<file path="src/rtl/reg_file_mp.sv">
// reg_file_mp: multi-port register file with two write ports, bypass, load scoreboard and clear sweep.
module reg_file_mp #(
  parameter int DATA_W   = 8,
  parameter int NUM_REGS = 16,
  parameter int ADDR_W   = $clog2(NUM_REGS),
  parameter int NUM_RD   = 2,
  parameter int BYPASS   = 1,
  parameter int ZERO_REG = 0
) (
  input  logic                     clk,
  input  logic                     reset,
  input  logic                     wa_en,
  input  logic [ADDR_W-1:0]        wa_addr,
  input  logic [DATA_W-1:0]        wa_data,
  input  logic                     wb_en,
  input  logic [ADDR_W-1:0]        wb_addr,
  input  logic [DATA_W-1:0]        wb_data,
  input  logic [NUM_RD*ADDR_W-1:0] rd_addr,
  output logic [NUM_RD*DATA_W-1:0] rd_data,
  output logic [NUM_RD-1:0]        rd_pending,
  input  logic                     sb_set_en,
  input  logic [ADDR_W-1:0]        sb_set_addr,
  input  logic                     clr_req,
  output logic                     clr_busy,
  input  logic [ADDR_W-1:0]        dbg_addr,
  output logic [DATA_W-1:0]        dbg_data
);
  typedef enum logic {IDLE, SWEEP} state_t;
  state_t state, state_nx;
  logic [ADDR_W-1:0] idx;
  logic [DATA_W-1:0] regs [NUM_REGS];
  logic [NUM_REGS-1:0] sb, set_m, clr_m;
  logic busy, last, wa_ok, wb_ok, set_ok;
  // An address is live when in range and not the hardwired zero register.
  function automatic logic live(input logic [ADDR_W-1:0] a);
    return (32'(a) < NUM_REGS) && !(ZERO_REG != 0 && a == '0);
  endfunction
  assign busy     = state == SWEEP;
  assign clr_busy = busy;
  assign last     = 32'(idx) == NUM_REGS - 1;
  assign wa_ok    = wa_en & ~busy & live(wa_addr);
  assign wb_ok    = wb_en & ~busy & live(wb_addr);
  assign set_ok   = sb_set_en & ~busy & live(sb_set_addr);
  assign set_m    = NUM_REGS'(set_ok) << sb_set_addr;
  assign clr_m    = NUM_REGS'(wb_ok) << wb_addr;
  always_comb state_nx = busy ? (last ? IDLE : SWEEP) : (clr_req ? SWEEP : IDLE);
  always_ff @(posedge clk or negedge reset)
    if (!reset) begin
      state <= IDLE;
      idx   <= '0;
    end else begin
      state <= state_nx;
      idx   <= (busy && !last) ? idx + 1'b1 : '0;
    end
  // Port A is written last so it wins a same-address collision with port B.
  always_ff @(posedge clk or negedge reset)
    if (!reset) begin
      for (int i = 0; i < NUM_REGS; i++) regs[i] <= '0;
    end else if (busy) begin
      regs[idx] <= '0;
    end else begin
      if (wb_ok) regs[wb_addr] <= wb_data;
      if (wa_ok) regs[wa_addr] <= wa_data;
    end
  always_ff @(posedge clk or negedge reset)
    if (!reset) sb <= '0;
    else if (clr_req && !busy) sb <= '0;
    else sb <= (sb & ~clr_m) | set_m;
  for (genvar g = 0; g < NUM_RD; g++) begin : gen_rd
    logic [ADDR_W-1:0] a;
    assign a = rd_addr[g*ADDR_W +: ADDR_W];
    assign rd_data[g*DATA_W +: DATA_W] = !live(a) ? '0 :
                                         (BYPASS != 0 && wa_ok && wa_addr == a) ? wa_data :
                                         (BYPASS != 0 && wb_ok && wb_addr == a) ? wb_data : regs[a];
    assign rd_pending[g] = live(a) && sb[a] && !(BYPASS != 0 && wb_en && wb_addr == a);
  end
  assign dbg_data = live(dbg_addr) ? regs[dbg_addr] : '0;
endmodule
</file>
<file path="config.mk">
export PLATFORM = asap7
export DESIGN_NAME = reg_file_mp
export DESIGN_NICKNAME = d
export VERILOG_FILES = /design/src/rtl/reg_file_mp.sv
export SDC_FILE = /design/constraint.sdc
export NUM_CORES = 1
export LEC_CHECK = 0
export BUFFER_PORTS_ARGS = -buffer_cell BUFx4_ASAP7_75t_R
export CAP_MARGIN = 20
export CORE_MARGIN = 1.2
export CORE_UTILIZATION = 50
export CORNER = TC
export CTS_CLUSTER_DIAMETER = 30
export CTS_CLUSTER_SIZE = 30
export DETAILED_ROUTE_END_ITERATION = 16
export HOLD_SLACK_MARGIN = 8.0
export MAX_ROUTING_LAYER = M5
export PLACE_DENSITY = 0.72
export SYNTH_ARGS = -nofsm -noshare
export SYNTH_HDL_FRONTEND = slang
export SYNTH_SLANG_ARGS = --single-unit
</file>
<file path="constraint.sdc">
# times in ps, capacitances in fF
create_clock -name clk -period 263 [get_ports clk]
set_clock_uncertainty 20 [all_clocks]
set_input_delay 13.15 -clock clk [delete_from_list [all_inputs] [get_ports clk]]
set_output_delay 13.15 -clock clk [all_outputs]
set_load 2 [all_outputs]
</file>
### Word level (Yosys, flattened, before mapping)

Cells that the tools add are included.

| operators by class | value |
|---|---|
| $add $sub $neg | 1 |
| $lt $le $gt $ge | 11 |
| equality and inequality tests | 5 |
| shifts and indexed selects | 2 |
| multiplexer cells | 34 |
| bitwise logic cells | 15 |
| reductions and logical operators | 17 |

Operators by type and width:

| kind | count |
|---|---|
| $mux W128 | 4 |
| $bwmux W128 | 2 |
| $and A128 B128 Y128 | 1 |
| $not A128 Y128 | 1 |
| $mux W8 | 13 |
| $bmux W8 S4 | 3 |
| $demux W8 S4 | 3 |
| $shl A1 B4 Y16 | 2 |
| $ge A5 B5 Y1 const B | 6 |
| $not A4 Y5 | 6 |
| $and A16 B16 Y16 | 1 |
| $eq A4 B4 Y1 | 4 |
| $mux W16 | 1 |
| $not A16 Y16 | 1 |
| $or A16 B16 Y16 | 1 |
| $lt A5 B1 Y1 const B | 3 |
| $logic_and A1 B1 Y1 | 13 |
| $lt A4 B5 Y1 const B | 2 |
| $bmux W1 S4 | 2 |
| $mux W1 | 5 |
| $add A4 B1 Y4 const B | 1 |
| $eq A4 B4 Y1 const B | 1 |
| $logic_not A1 Y1 | 4 |
| $mux W4 | 1 |
| 2 further kinds | 4 |

| storage, ports and cells | value |
|---|---|
| bits in registers | 149 |
| bits of input ports | 46 |
| output and inout bits | 27 |
| logic and storage cells | 104 |

### Logic depth before layout (Yosys ltp)

Gate-level depths: netlist (run 1).

| depth | value |
|---|---|
| depth in word-level cells | 11 |
| mapped depth | 8 |
| mapped depth without buffers | 6 |

### Worst setup path after synthesis (run 1)

OpenSTA, ideal clock, no wires.

| timing | value |
|---|---|
| kind | register to register |
| start | reg state, in the netlist clr_busy |
| end | reg regs[38] (netlist name) |
| library setup time | 8.5 ps |
| data arrival time | 261.6 ps |
| data required time | 234.5 ps |
| path slack | -27.1 ps |
| stages on the path, launching flop included | 8 |
| path buffers | 2 |
| period minus slack after synthesis | 290.1 ps |
| cells stage by stage | DFFASRHQNx1 -> BUFx3 -> AND4x1 -> AND3x1 -> BUFx3 -> INVx1 -> AND3x1 -> AO222x2 |

| on the way | value |
|---|---|
| cells in the longest elaborated chain, start to end | 7 |
| elaborated cells on any way between the ends | 8 |
| classes of those cells | mux: 5; bitwise: 3 |

Ends and longest elaborated chain:

| element | line | text |
|---|---|---|
| start: declaration | 29 | `state_t state, state_nx;` |
| start signal: assignment | 52 | `state <= state_nx;` |
| $not A1 Y1 | 41, 42 |  |
| $and A1 B1 Y1 | 42 | `assign wb_ok = wb_en & ~busy & live(wb_addr);` |
| $mux W128 | 62 | `if (wb_ok) regs[wb_addr] <= wb_data;` |
| $mux W128 | 59 | `end else if (busy) begin` |
| $bwmux W128 | 63 | `if (wa_ok) regs[wa_addr] <= wa_data;` |
| $mux W128 | 63 |  |
| $mux W128 (*) | 59 |  |
| end signal: indexed assignment | 62 |  |
| end signal: indexed assignment | 63 |  |
| end: declaration | 31 | `logic [DATA_W-1:0] regs [NUM_REGS];` |

Every way passes the cells marked *; elsewhere a longest branch is shown, timed or not. The select of a mux whose other input is x is not followed.

### Worst setup path after layout (run 1)

| timing | value |
|---|---|
| start | reg regs[2] (netlist name) |
| end | out rd_data[10] |

| on the way | value |
|---|---|
| cells in the longest elaborated chain, start to end | 5 |

Ends and longest elaborated chain:

| element | line | text |
|---|---|---|
| $bmux W8 S4 | 74 | `(BYPASS != 0 && wb_ok && wb_addr == a) ? wb_data : regs[a];` |
| $mux W8 (not written as such) (2 in series) | 74 |  |
| $mux W8 | 74 |  |
| $mux W8 | 73 | `(BYPASS != 0 && wa_ok && wa_addr == a) ? wa_data :` |
| end: declaration | 19 | `output logic [NUM_RD*DATA_W-1:0] rd_data,` |

Every way passes these cells. The select of a mux whose other input is x is not followed.

==> results of run 1 <==
-- power breakdown --
group	switching [mW]	internal, mW
Clock	0.289	0.320
Combinational	0.978	1.23
Sequential	0.191	0.873
Total	1.46	2.42
-- Yosys cell counts (all sizes together) --
library cell and count:
OR2 10, OR5 6, AO221 13, OA33 16, AO222 114, OA211 175
OA22 8, OR3 42, NOR3 3, AND3 49, OR4 4, AOI221 1
AND4 10, BUF 114, OA21 27, INV 187, AND5 1, AO32 14
NAND2 192, OAI21 5, AND2 79, AO21 100, XNOR2 5, XOR2 12
AO22 11, DFFASRHQN 149, NOR2 30, AOI211 3, TIEHI 1, AOI21 7
OAI22 1
-- registers in the layout (all words and copies together), names as in the netlist --
register / flops
regs: 128
sb: 16
idx: 4
clr_busy: 1
-- final cells by class --
cell class | count | area (um2) | area share, %
inverters | 187 | 8.56 | 3.65
clock buffers | 20 | 3.85 | 1.64
tie cells | 149 | 6.52 | 2.78
repair buffers | 462 | 46.0 | 19.6
clock inverters | 11 | 0.919 | 0.391
flip-flops and latches | 149 | 56.5 | 24.1
multi-input cells | 938 | 108 | 46.2
well taps | 138 | 4.02 | 1.71
-- logic make-up after synthesis --
kind of cell,Yosys count,share of synthesized area (%)
buffers and inverters,301,10.1
and+or+nand+nor,426,21.3
xor gates and xnor gates,17,1.53
other,1,0.0246
AOI/OAI and AO/OA,495,35.3
DFF,149,31.7
-- layout by cell type (no fill, tap or decap), types with 6 or more instances in the layout --
cell type / instances
BUFx3: 257
NAND2x1: 175
OA211x2: 175
INVx1: 167
DFFASRHQNx1: 149
TIEHIx1: 149
AO222x2: 114
AO21x1: 91
BUFx6f: 89
AND2x2: 62
BUFx2: 61
BUFx4: 46
OR3x1: 42
AND3x1: 31
OA21x2: 27
NOR2x1: 20
BUFx10: 18
NAND2x2: 17
AND3x4: 17
OA33x2: 16
AND2x4: 16
INVx2: 15
AO32x1: 14
AO221x1: 13
XOR2x2: 12
OR2x2: 10
NOR2x2: 10
AO21x2: 9
BUFx4f: 9
OA22x2: 8
INVx3: 8
INVx4: 7
AO22x2: 7
AOI21x1: 7
AND4x2: 7
OR5x1: 6
-- how the worst min path moves through the flow --
stage                     from         to  slack, ps
detailed placement       reset     idx[0]         14
global route        wb_data[5]  regs[117]          8
floorplan                reset   clr_busy        -28
finish              wb_data[5]  regs[117]         11
global placement         reset     idx[0]         14
CTS                 wa_addr[3]   regs[10]          8
-- routing by layer --
metal	wire length, um	part of all wire (%)	vias up
M7	0	0	-
M6	0	0	0
M5	337	4.9	0
M4	1350	20	274
M3	3360	49	2181
M2	1830	27	9630
M1	-	-	6036
-- repair_timing --
item	4_1_cts	5_1_grt
pin swaps	156	98
setup endpoints to repair	167	171
gates cloned	0	0
hold endpoints to repair	294	13
setup buffers	28	21
resized for setup	127	27
hold buffers	60	1
-- critical path, stage by stage (launching register included) --
cell and delay (ps):
DFFASRHQNx1 68, BUFx3 26, NAND2x1 8, OA211x2 35, AO21x1 27, OR3x1 33, AO21x1 25, OA21x2 30
BUFx6f 20
-- per-stage QoR --
stage | std cells | setup TNS (ps) | worst slack, ps
6_report | 2054 | -11498 | -131
5_1_grt | 2054 | -12156 | -139
4_1_cts | 2037 | -12253 | -130
3_5_place_dp | 1918 | -4596 | -59.9
3_3_place_gp | 1918 | -4637 | -60.5
2_1_floorplan | 1537 | -944 | -24.1
==> metrics.md, run 1 <==
| Metric | Value |
|---|---|
| Initial core utilization | 50.8% |
| Worst reg2reg path depth | 9 |
| Gr busiest metal | M2 |
| Routed wire length | 6880 um |
| Pwr per Cell Area | 16500 nW/um2 |
| Die Span X | 21.3 um |
| Type of element capturing the critical path | primary output |
| Category of the worst setup path launch point | flip-flop |
| Cell Area, Synth | 178 um2 |
| Global Route M3 Usage | 36.1% |
| Timing endpoint of the critical path | rd_data[10] |
| Hold WC Path Type | in2reg |
| Required time at the endpoint of the critical path | 230 ps |
| GR M2 Demand/Resource | 37.8% |
| Yosys warning count | 1 |
| Antenna diode count | 0 |
| Post-layout minimum cycle time | 394 ps |
| H-tree depth | 4 |
| Fin util | 67.1% |
| R2R setup slack | -78 ps |
| Final net count | 1950 |
| Post-DR wirelength/cell | 3.35 um |
| Standby leakage power | 222 nW |
| Pre-Repair DR Iteration Count | 6 |
| Worst Hold Depth | 4 |
| Failing checks | negative setup slack |
| Area of all placed cells without fillers | 235 um2 |
| Outcome | complete, but fails checks |
| Sum of net half-perimeters after detailed placement | 4900 um |
| Cell type with the highest aggregate area in the netlist | DFFASRHQNx1 |
| Worst Slack Setup Final | -131 ps |
| Count of port buffers added during placement | 72 |
| Global router's overall resource usage | 23.0% |
| Arr. time, crit path | 361 ps |
| Fill cell total of the finished layout | 1679 |
| Drt drc | 0 |
| TritonCTS buffer count | 17 |
| Worst hold slack | 11.3 ps |
| Measured slew at the worst slew-check pin | 180 ps |
| Pin count of the biggest net entering global routing | 38 |
| Starting DRT DRC Count | 718 |
| Grt total ovfl | 0 |
| Unrepaired setup endpoints after global routing | true |
| Top area cells in the synthesized netlist | DFFASRHQNx1, OA211x2, AO222x2 |
| Clk slew on worst S/H paths | 17 ps |
| Worst reg2reg endpoint | regs[18] |
| Clock latency on the worst-skew pair | 89 ps |
| Clock tree root driver cell | BUFx4 |
| Die Ht | 21.3 um |
| Via count of the first global-routing pass | 15300 |
| Area of the die | 452 um2 |
| Layout cell share with drive strength beyond 1 | 53.7% |
| Post-Synthesis Cells | 1389 |
| Placeable core area | 350 um2 |
| Headroom to the max-slew limit | 43.7% |
| Source of the worst register-to-register timing path | clr_busy |
| Share of the clock period used by the worst path | 150% |
| Max capacitance violation total | 0 |
| M4 track demand over resource | 6.90% |
| Top Ports | 73 |
| Post-Syn Area per Cell | 0.128 um2 |
| First-pass GRT wire length | 9660 um |
| CP startpoint | regs[2] |
| CTS sink count | 149 |
| Synthesis-stage register bit count | 149 |
| Fraction of post-synthesis cell area in the top cell type by area | 31.7% |
| Power Total | 3.88 mW |
| Area overhead of the layout relative to synthesis | 32.0% |
| Final count of hold timing violations | 0 |
| Row cnt | 69 |
| Gpl congestion | 0.809 |
| Maximum clock frequency | 2540 MHz |
| Count of vias placed by the detailed router | 18100 |
| Highest net fanout along the worst path | 2 |
| Max rail drop VDD | 5.23 mV |
| Count of final max-slew check failures | 0 |
| Via density per instance | 8.82 |
| Unique cell type count in the Yosys netlist | 37 |
| Final setup violating endpoints | 171 |
| Count of antenna-violating nets left after detailed routing | 0 |
| Proportion of synthesized chip area in sequential cells | 31.7% |
| TritonCTS clock tree | done |
| Worst-case clock buffer depth | 2 |
| Crit Path Class | reg2out |
| Placed Instance Area | 215 um2 |
No activity file was read; power rests on OpenSTA's default activity.
==> run 2: changes to the inputs <==
==> config.mk (replaced) <==
export PLATFORM = asap7
export DESIGN_NAME = reg_file_mp
export DESIGN_NICKNAME = d
export VERILOG_FILES = /design/src/rtl/reg_file_mp.sv
export SDC_FILE = /design/constraint.sdc
export NUM_CORES = 1
export LEC_CHECK = 0
export CAP_MARGIN = 20
export CORE_MARGIN = 1.2
export CORE_UTILIZATION = 50
export CORNER = TC
export CTS_CLUSTER_DIAMETER = 30
export CTS_CLUSTER_SIZE = 30
export DETAILED_ROUTE_END_ITERATION = 16
export DONT_BUFFER_PORTS = 1
export HOLD_SLACK_MARGIN = 8.0
export MAX_ROUTING_LAYER = M5
export PLACE_DENSITY = 0.7
export SYNTH_ARGS = -nofsm -noshare
export SYNTH_HDL_FRONTEND = slang
export SYNTH_SLANG_ARGS = --single-unit
==> metrics.md, run 2 (same netlist as run 1, synthesis figures left out) <==
| Metric | Value |
|---|---|
| Clock latency on the worst-skew pair | 88 ps (was 89 ps) |
| Final net count | 1874 (was 1950) |
| Placeable core area | 350 um2 (unchanged) |
| Outcome | complete, but fails checks (unchanged) |
| Most common cell after layout, fill and taps aside | BUFx3 (unchanged) |
| Die Span X | 21.3 um (unchanged) |
| Layout cell share with drive strength beyond 1 | 51.4% (was 53.7%) |
| Headroom to the max-slew limit | 12.5% (was 43.7%) |
| Count of final max-slew check failures | 0 (unchanged) |
| Category of the worst setup path launch point | flip-flop (unchanged) |
| Max rail drop VDD | 5.26 mV (was 5.23 mV) |
| Share of the clock period used by the worst path | 143% (was 150%) |
| M4 WL | 1440 um (was 1350 um) |
| Sum of net half-perimeters after detailed placement | 4360 um (was 4900 um) |
| Count of port buffers added during placement | 0 (was 72) |
| Unrepaired setup endpoints after global routing | true (unchanged) |
| Row cnt | 69 (unchanged) |
| Standby leakage power | 202 nW (was 222 nW) |
| Register cell area after layout | 56.5 um2 (unchanged) |
| Type of element capturing the critical path | primary output (unchanged) |
| TritonCTS clock tree | done (unchanged) |
| Clock tree root driver cell | BUFx4 (unchanged) |
| Final setup violating endpoints | 170 (was 171) |
| Via count of the first global-routing pass | 14700 (was 15300) |
| H-tree depth | 4 (unchanged) |
| Pwr per Cell Area | 16900 nW/um2 (was 16500 nW/um2) |
| Pin count of the biggest net entering global routing | 147 (was 38) |
| CTS sink count | 149 (unchanged) |
| Worst-case clock buffer depth | 2 (unchanged) |
| Total number of cells along the worst setup path | 7 (was 8) |
| Max capacitance violation total | 0 (unchanged) |
| Area overhead of the layout relative to synthesis | 25.3% (was 32.0%) |
| Area of the die | 452 um2 (unchanged) |
| Cell-by-cell listing of the critical path | BUFx3 -> NAND2x1 -> OA211x2 -> OR3x1 -> AND3x1 -> AO21x1 -> OA21x2 (was BUFx3 -> NAND2x1 -> OA211x2 -> AO21x1 -> OR3x1 -> AO21x1 -> OA21x2 -> BUFx6f) |
| Worst Hold Depth | 5 (was 4) |
| Post-DR wirelength/cell | 3.44 um (was 3.35 um) |
| Leading registers by flop count | regs (128), sb (16), idx (4) (unchanged) |
| Drt drc | 0 (unchanged) |
| M3 routed WL | 3200 um (was 3360 um) |
| Worst path max stage delay | 63 ps (was 68 ps) |
| Grt total ovfl | 0 (unchanged) |
| Crit Path Class | reg2out (unchanged) |
| Highest net fanout along the worst path | 3 (was 2) |
| First-pass GRT wire length | 9370 um (was 9660 um) |
| Routed wire length | 6810 um (was 6880 um) |
| Die Ht | 21.3 um (unchanged) |
| Antenna diode count | 0 (unchanged) |
| Worst Slack Setup Final | -113 ps (was -131 ps) |
| Arr. time, crit path | 343 ps (was 361 ps) |
| Fin util | 63.7% (was 67.1%) |
| Initial core utilization | 50.8% (unchanged) |
| Measured slew at the worst slew-check pin | 280 ps (was 180 ps) |
| Post-layout minimum cycle time | 376 ps (was 394 ps) |
| Worst reg2reg path depth | 11 (was 9) |
| Count of antenna-violating nets left after detailed routing | 0 (unchanged) |
| Starting DRT DRC Count | 735 (was 718) |
| Via density per instance | 8.99 (was 8.82) |
| Biggest register | regs (unchanged) |
| Family with the most delay on the worst path | compound AO/OA/AOI/OAI gates (unchanged) |
| Count of vias placed by the detailed router | 17800 (was 18100) |
| Gpl congestion | 0.753 (was 0.809) |
| Post-route M2 wirelength | 1780 um (was 1830 um) |
| Final count of hold timing violations | 0 (unchanged) |
| Hold WC Path Type | in2reg (unchanged) |
| Top Ports | 73 (unchanged) |
| Worst path bufs/invs | 1 (was 2) |
| Pre-Repair DR Iteration Count | 5 (was 6) |
| TritonCTS buffer count | 17 (unchanged) |
| Failing checks | negative setup slack (unchanged) |
| Area of the multi-input gates | 108 um2 (about the same) |
| Fill cell total of the finished layout | 1729 (was 1679) |
| Global router's overall resource usage | 22.5% (was 23.0%) |
| Maximum clock frequency | 2660 MHz (was 2540 MHz) |
| Clk slew on worst S/H paths | 18 ps (was 17 ps) |
| Commonest cells after routing, fill and taps aside | BUFx3, NAND2x1, OA211x2 (unchanged) |
| Number of flip-flops in the largest register | 128 (unchanged) |
| Cell type of the slowest stage on the worst timing path | DFFASRHQNx1 (unchanged) |
| Required time at the endpoint of the critical path | 230 ps (about the same) |
| Minimum setup slack after placement | -33.8 ps (was -59.9 ps) |
[run 2: per-layer routing]
metal | vias to the layer above | share of wire [%] | GRT usage, %
M7 | - | 0 | -
M6 | 0 | 0 | -
M5 | 0 | 5.7 | 6.64
M4 | 316 | 21 | 8.74
M3 | 2194 | 47 | 33.7
M2 | 9399 | 26 | 36.2
M1 | 5886 | - | -
[run 2: path summary, 6_finish.rpt]
path | startpoint | endpoint | slack [ps]
setup reg to reg | clr_busy | regs[63] | -107
setup / recovery | regs[115] | rd_data[11] | -113
hold reg to reg | regs[42] | regs[42] | 61
min in group asynchronous | reset | regs[43] | 14
hold / removal | wa_data[2] | regs[42] | 13
max in group asynchronous | reset | regs[38] | 101
[run 2: layout make-up]
cell class,count,area share (%)
multi-input cells,939,48.5
flip-flops and latches,149,25.3
repair buffers,385,15.4
inverters,187,3.80
tie cells,149,2.92
clock buffers,23,1.94
well taps,138,1.80
clock inverters,9,0.353
[run 2: worst min-delay path, cell delays in order]
cell,delay (ps)
BUFx2,15
BUFx2,18
BUFx2,18
BUFx2,37
AO221x1,34
[run 2: what timing repair did]
action	in CTS	in global routing
endpoints found under the setup margin	170	171
setup buffers	20	15
hold endpoints to repair	294	1
gates cloned	1	0
hold buffers	129	1
pin swaps	76	127
[run 2: metrics by stage]
stage | cell area [um2] | cells | hold slack, ps | setup TNS, ps | total power [mW]
2_1_floorplan | 186 | 1537 | -28.0 | -944 | 2.34
3_3_place_gp | 200 | 1783 | -16.3 | -3417 | 2.83
3_5_place_dp | 200 | 1783 | -17.0 | -3597 | 2.85
4_1_cts | 220 | 1965 | 8.15 | -7315 | 3.64
5_1_grt | 223 | 1979 | 10.7 | -13046 | 3.83
6_report | 223 | 1979 | 13.4 | -12784 | 3.76
[run 2: power by group]
| part | internal (mW) | total (mW) | switching [mW] | leakage [nW] |
|---|---|---|---|---|
| combinational | 1.18 | 2.09 | 0.901 | 173 |
| clock | 0.353 | 0.640 | 0.287 | 7.32 |
| sequential | 0.873 | 1.03 | 0.159 | 22.0 |
| total | 2.41 | 3.76 | 1.35 | 202 |
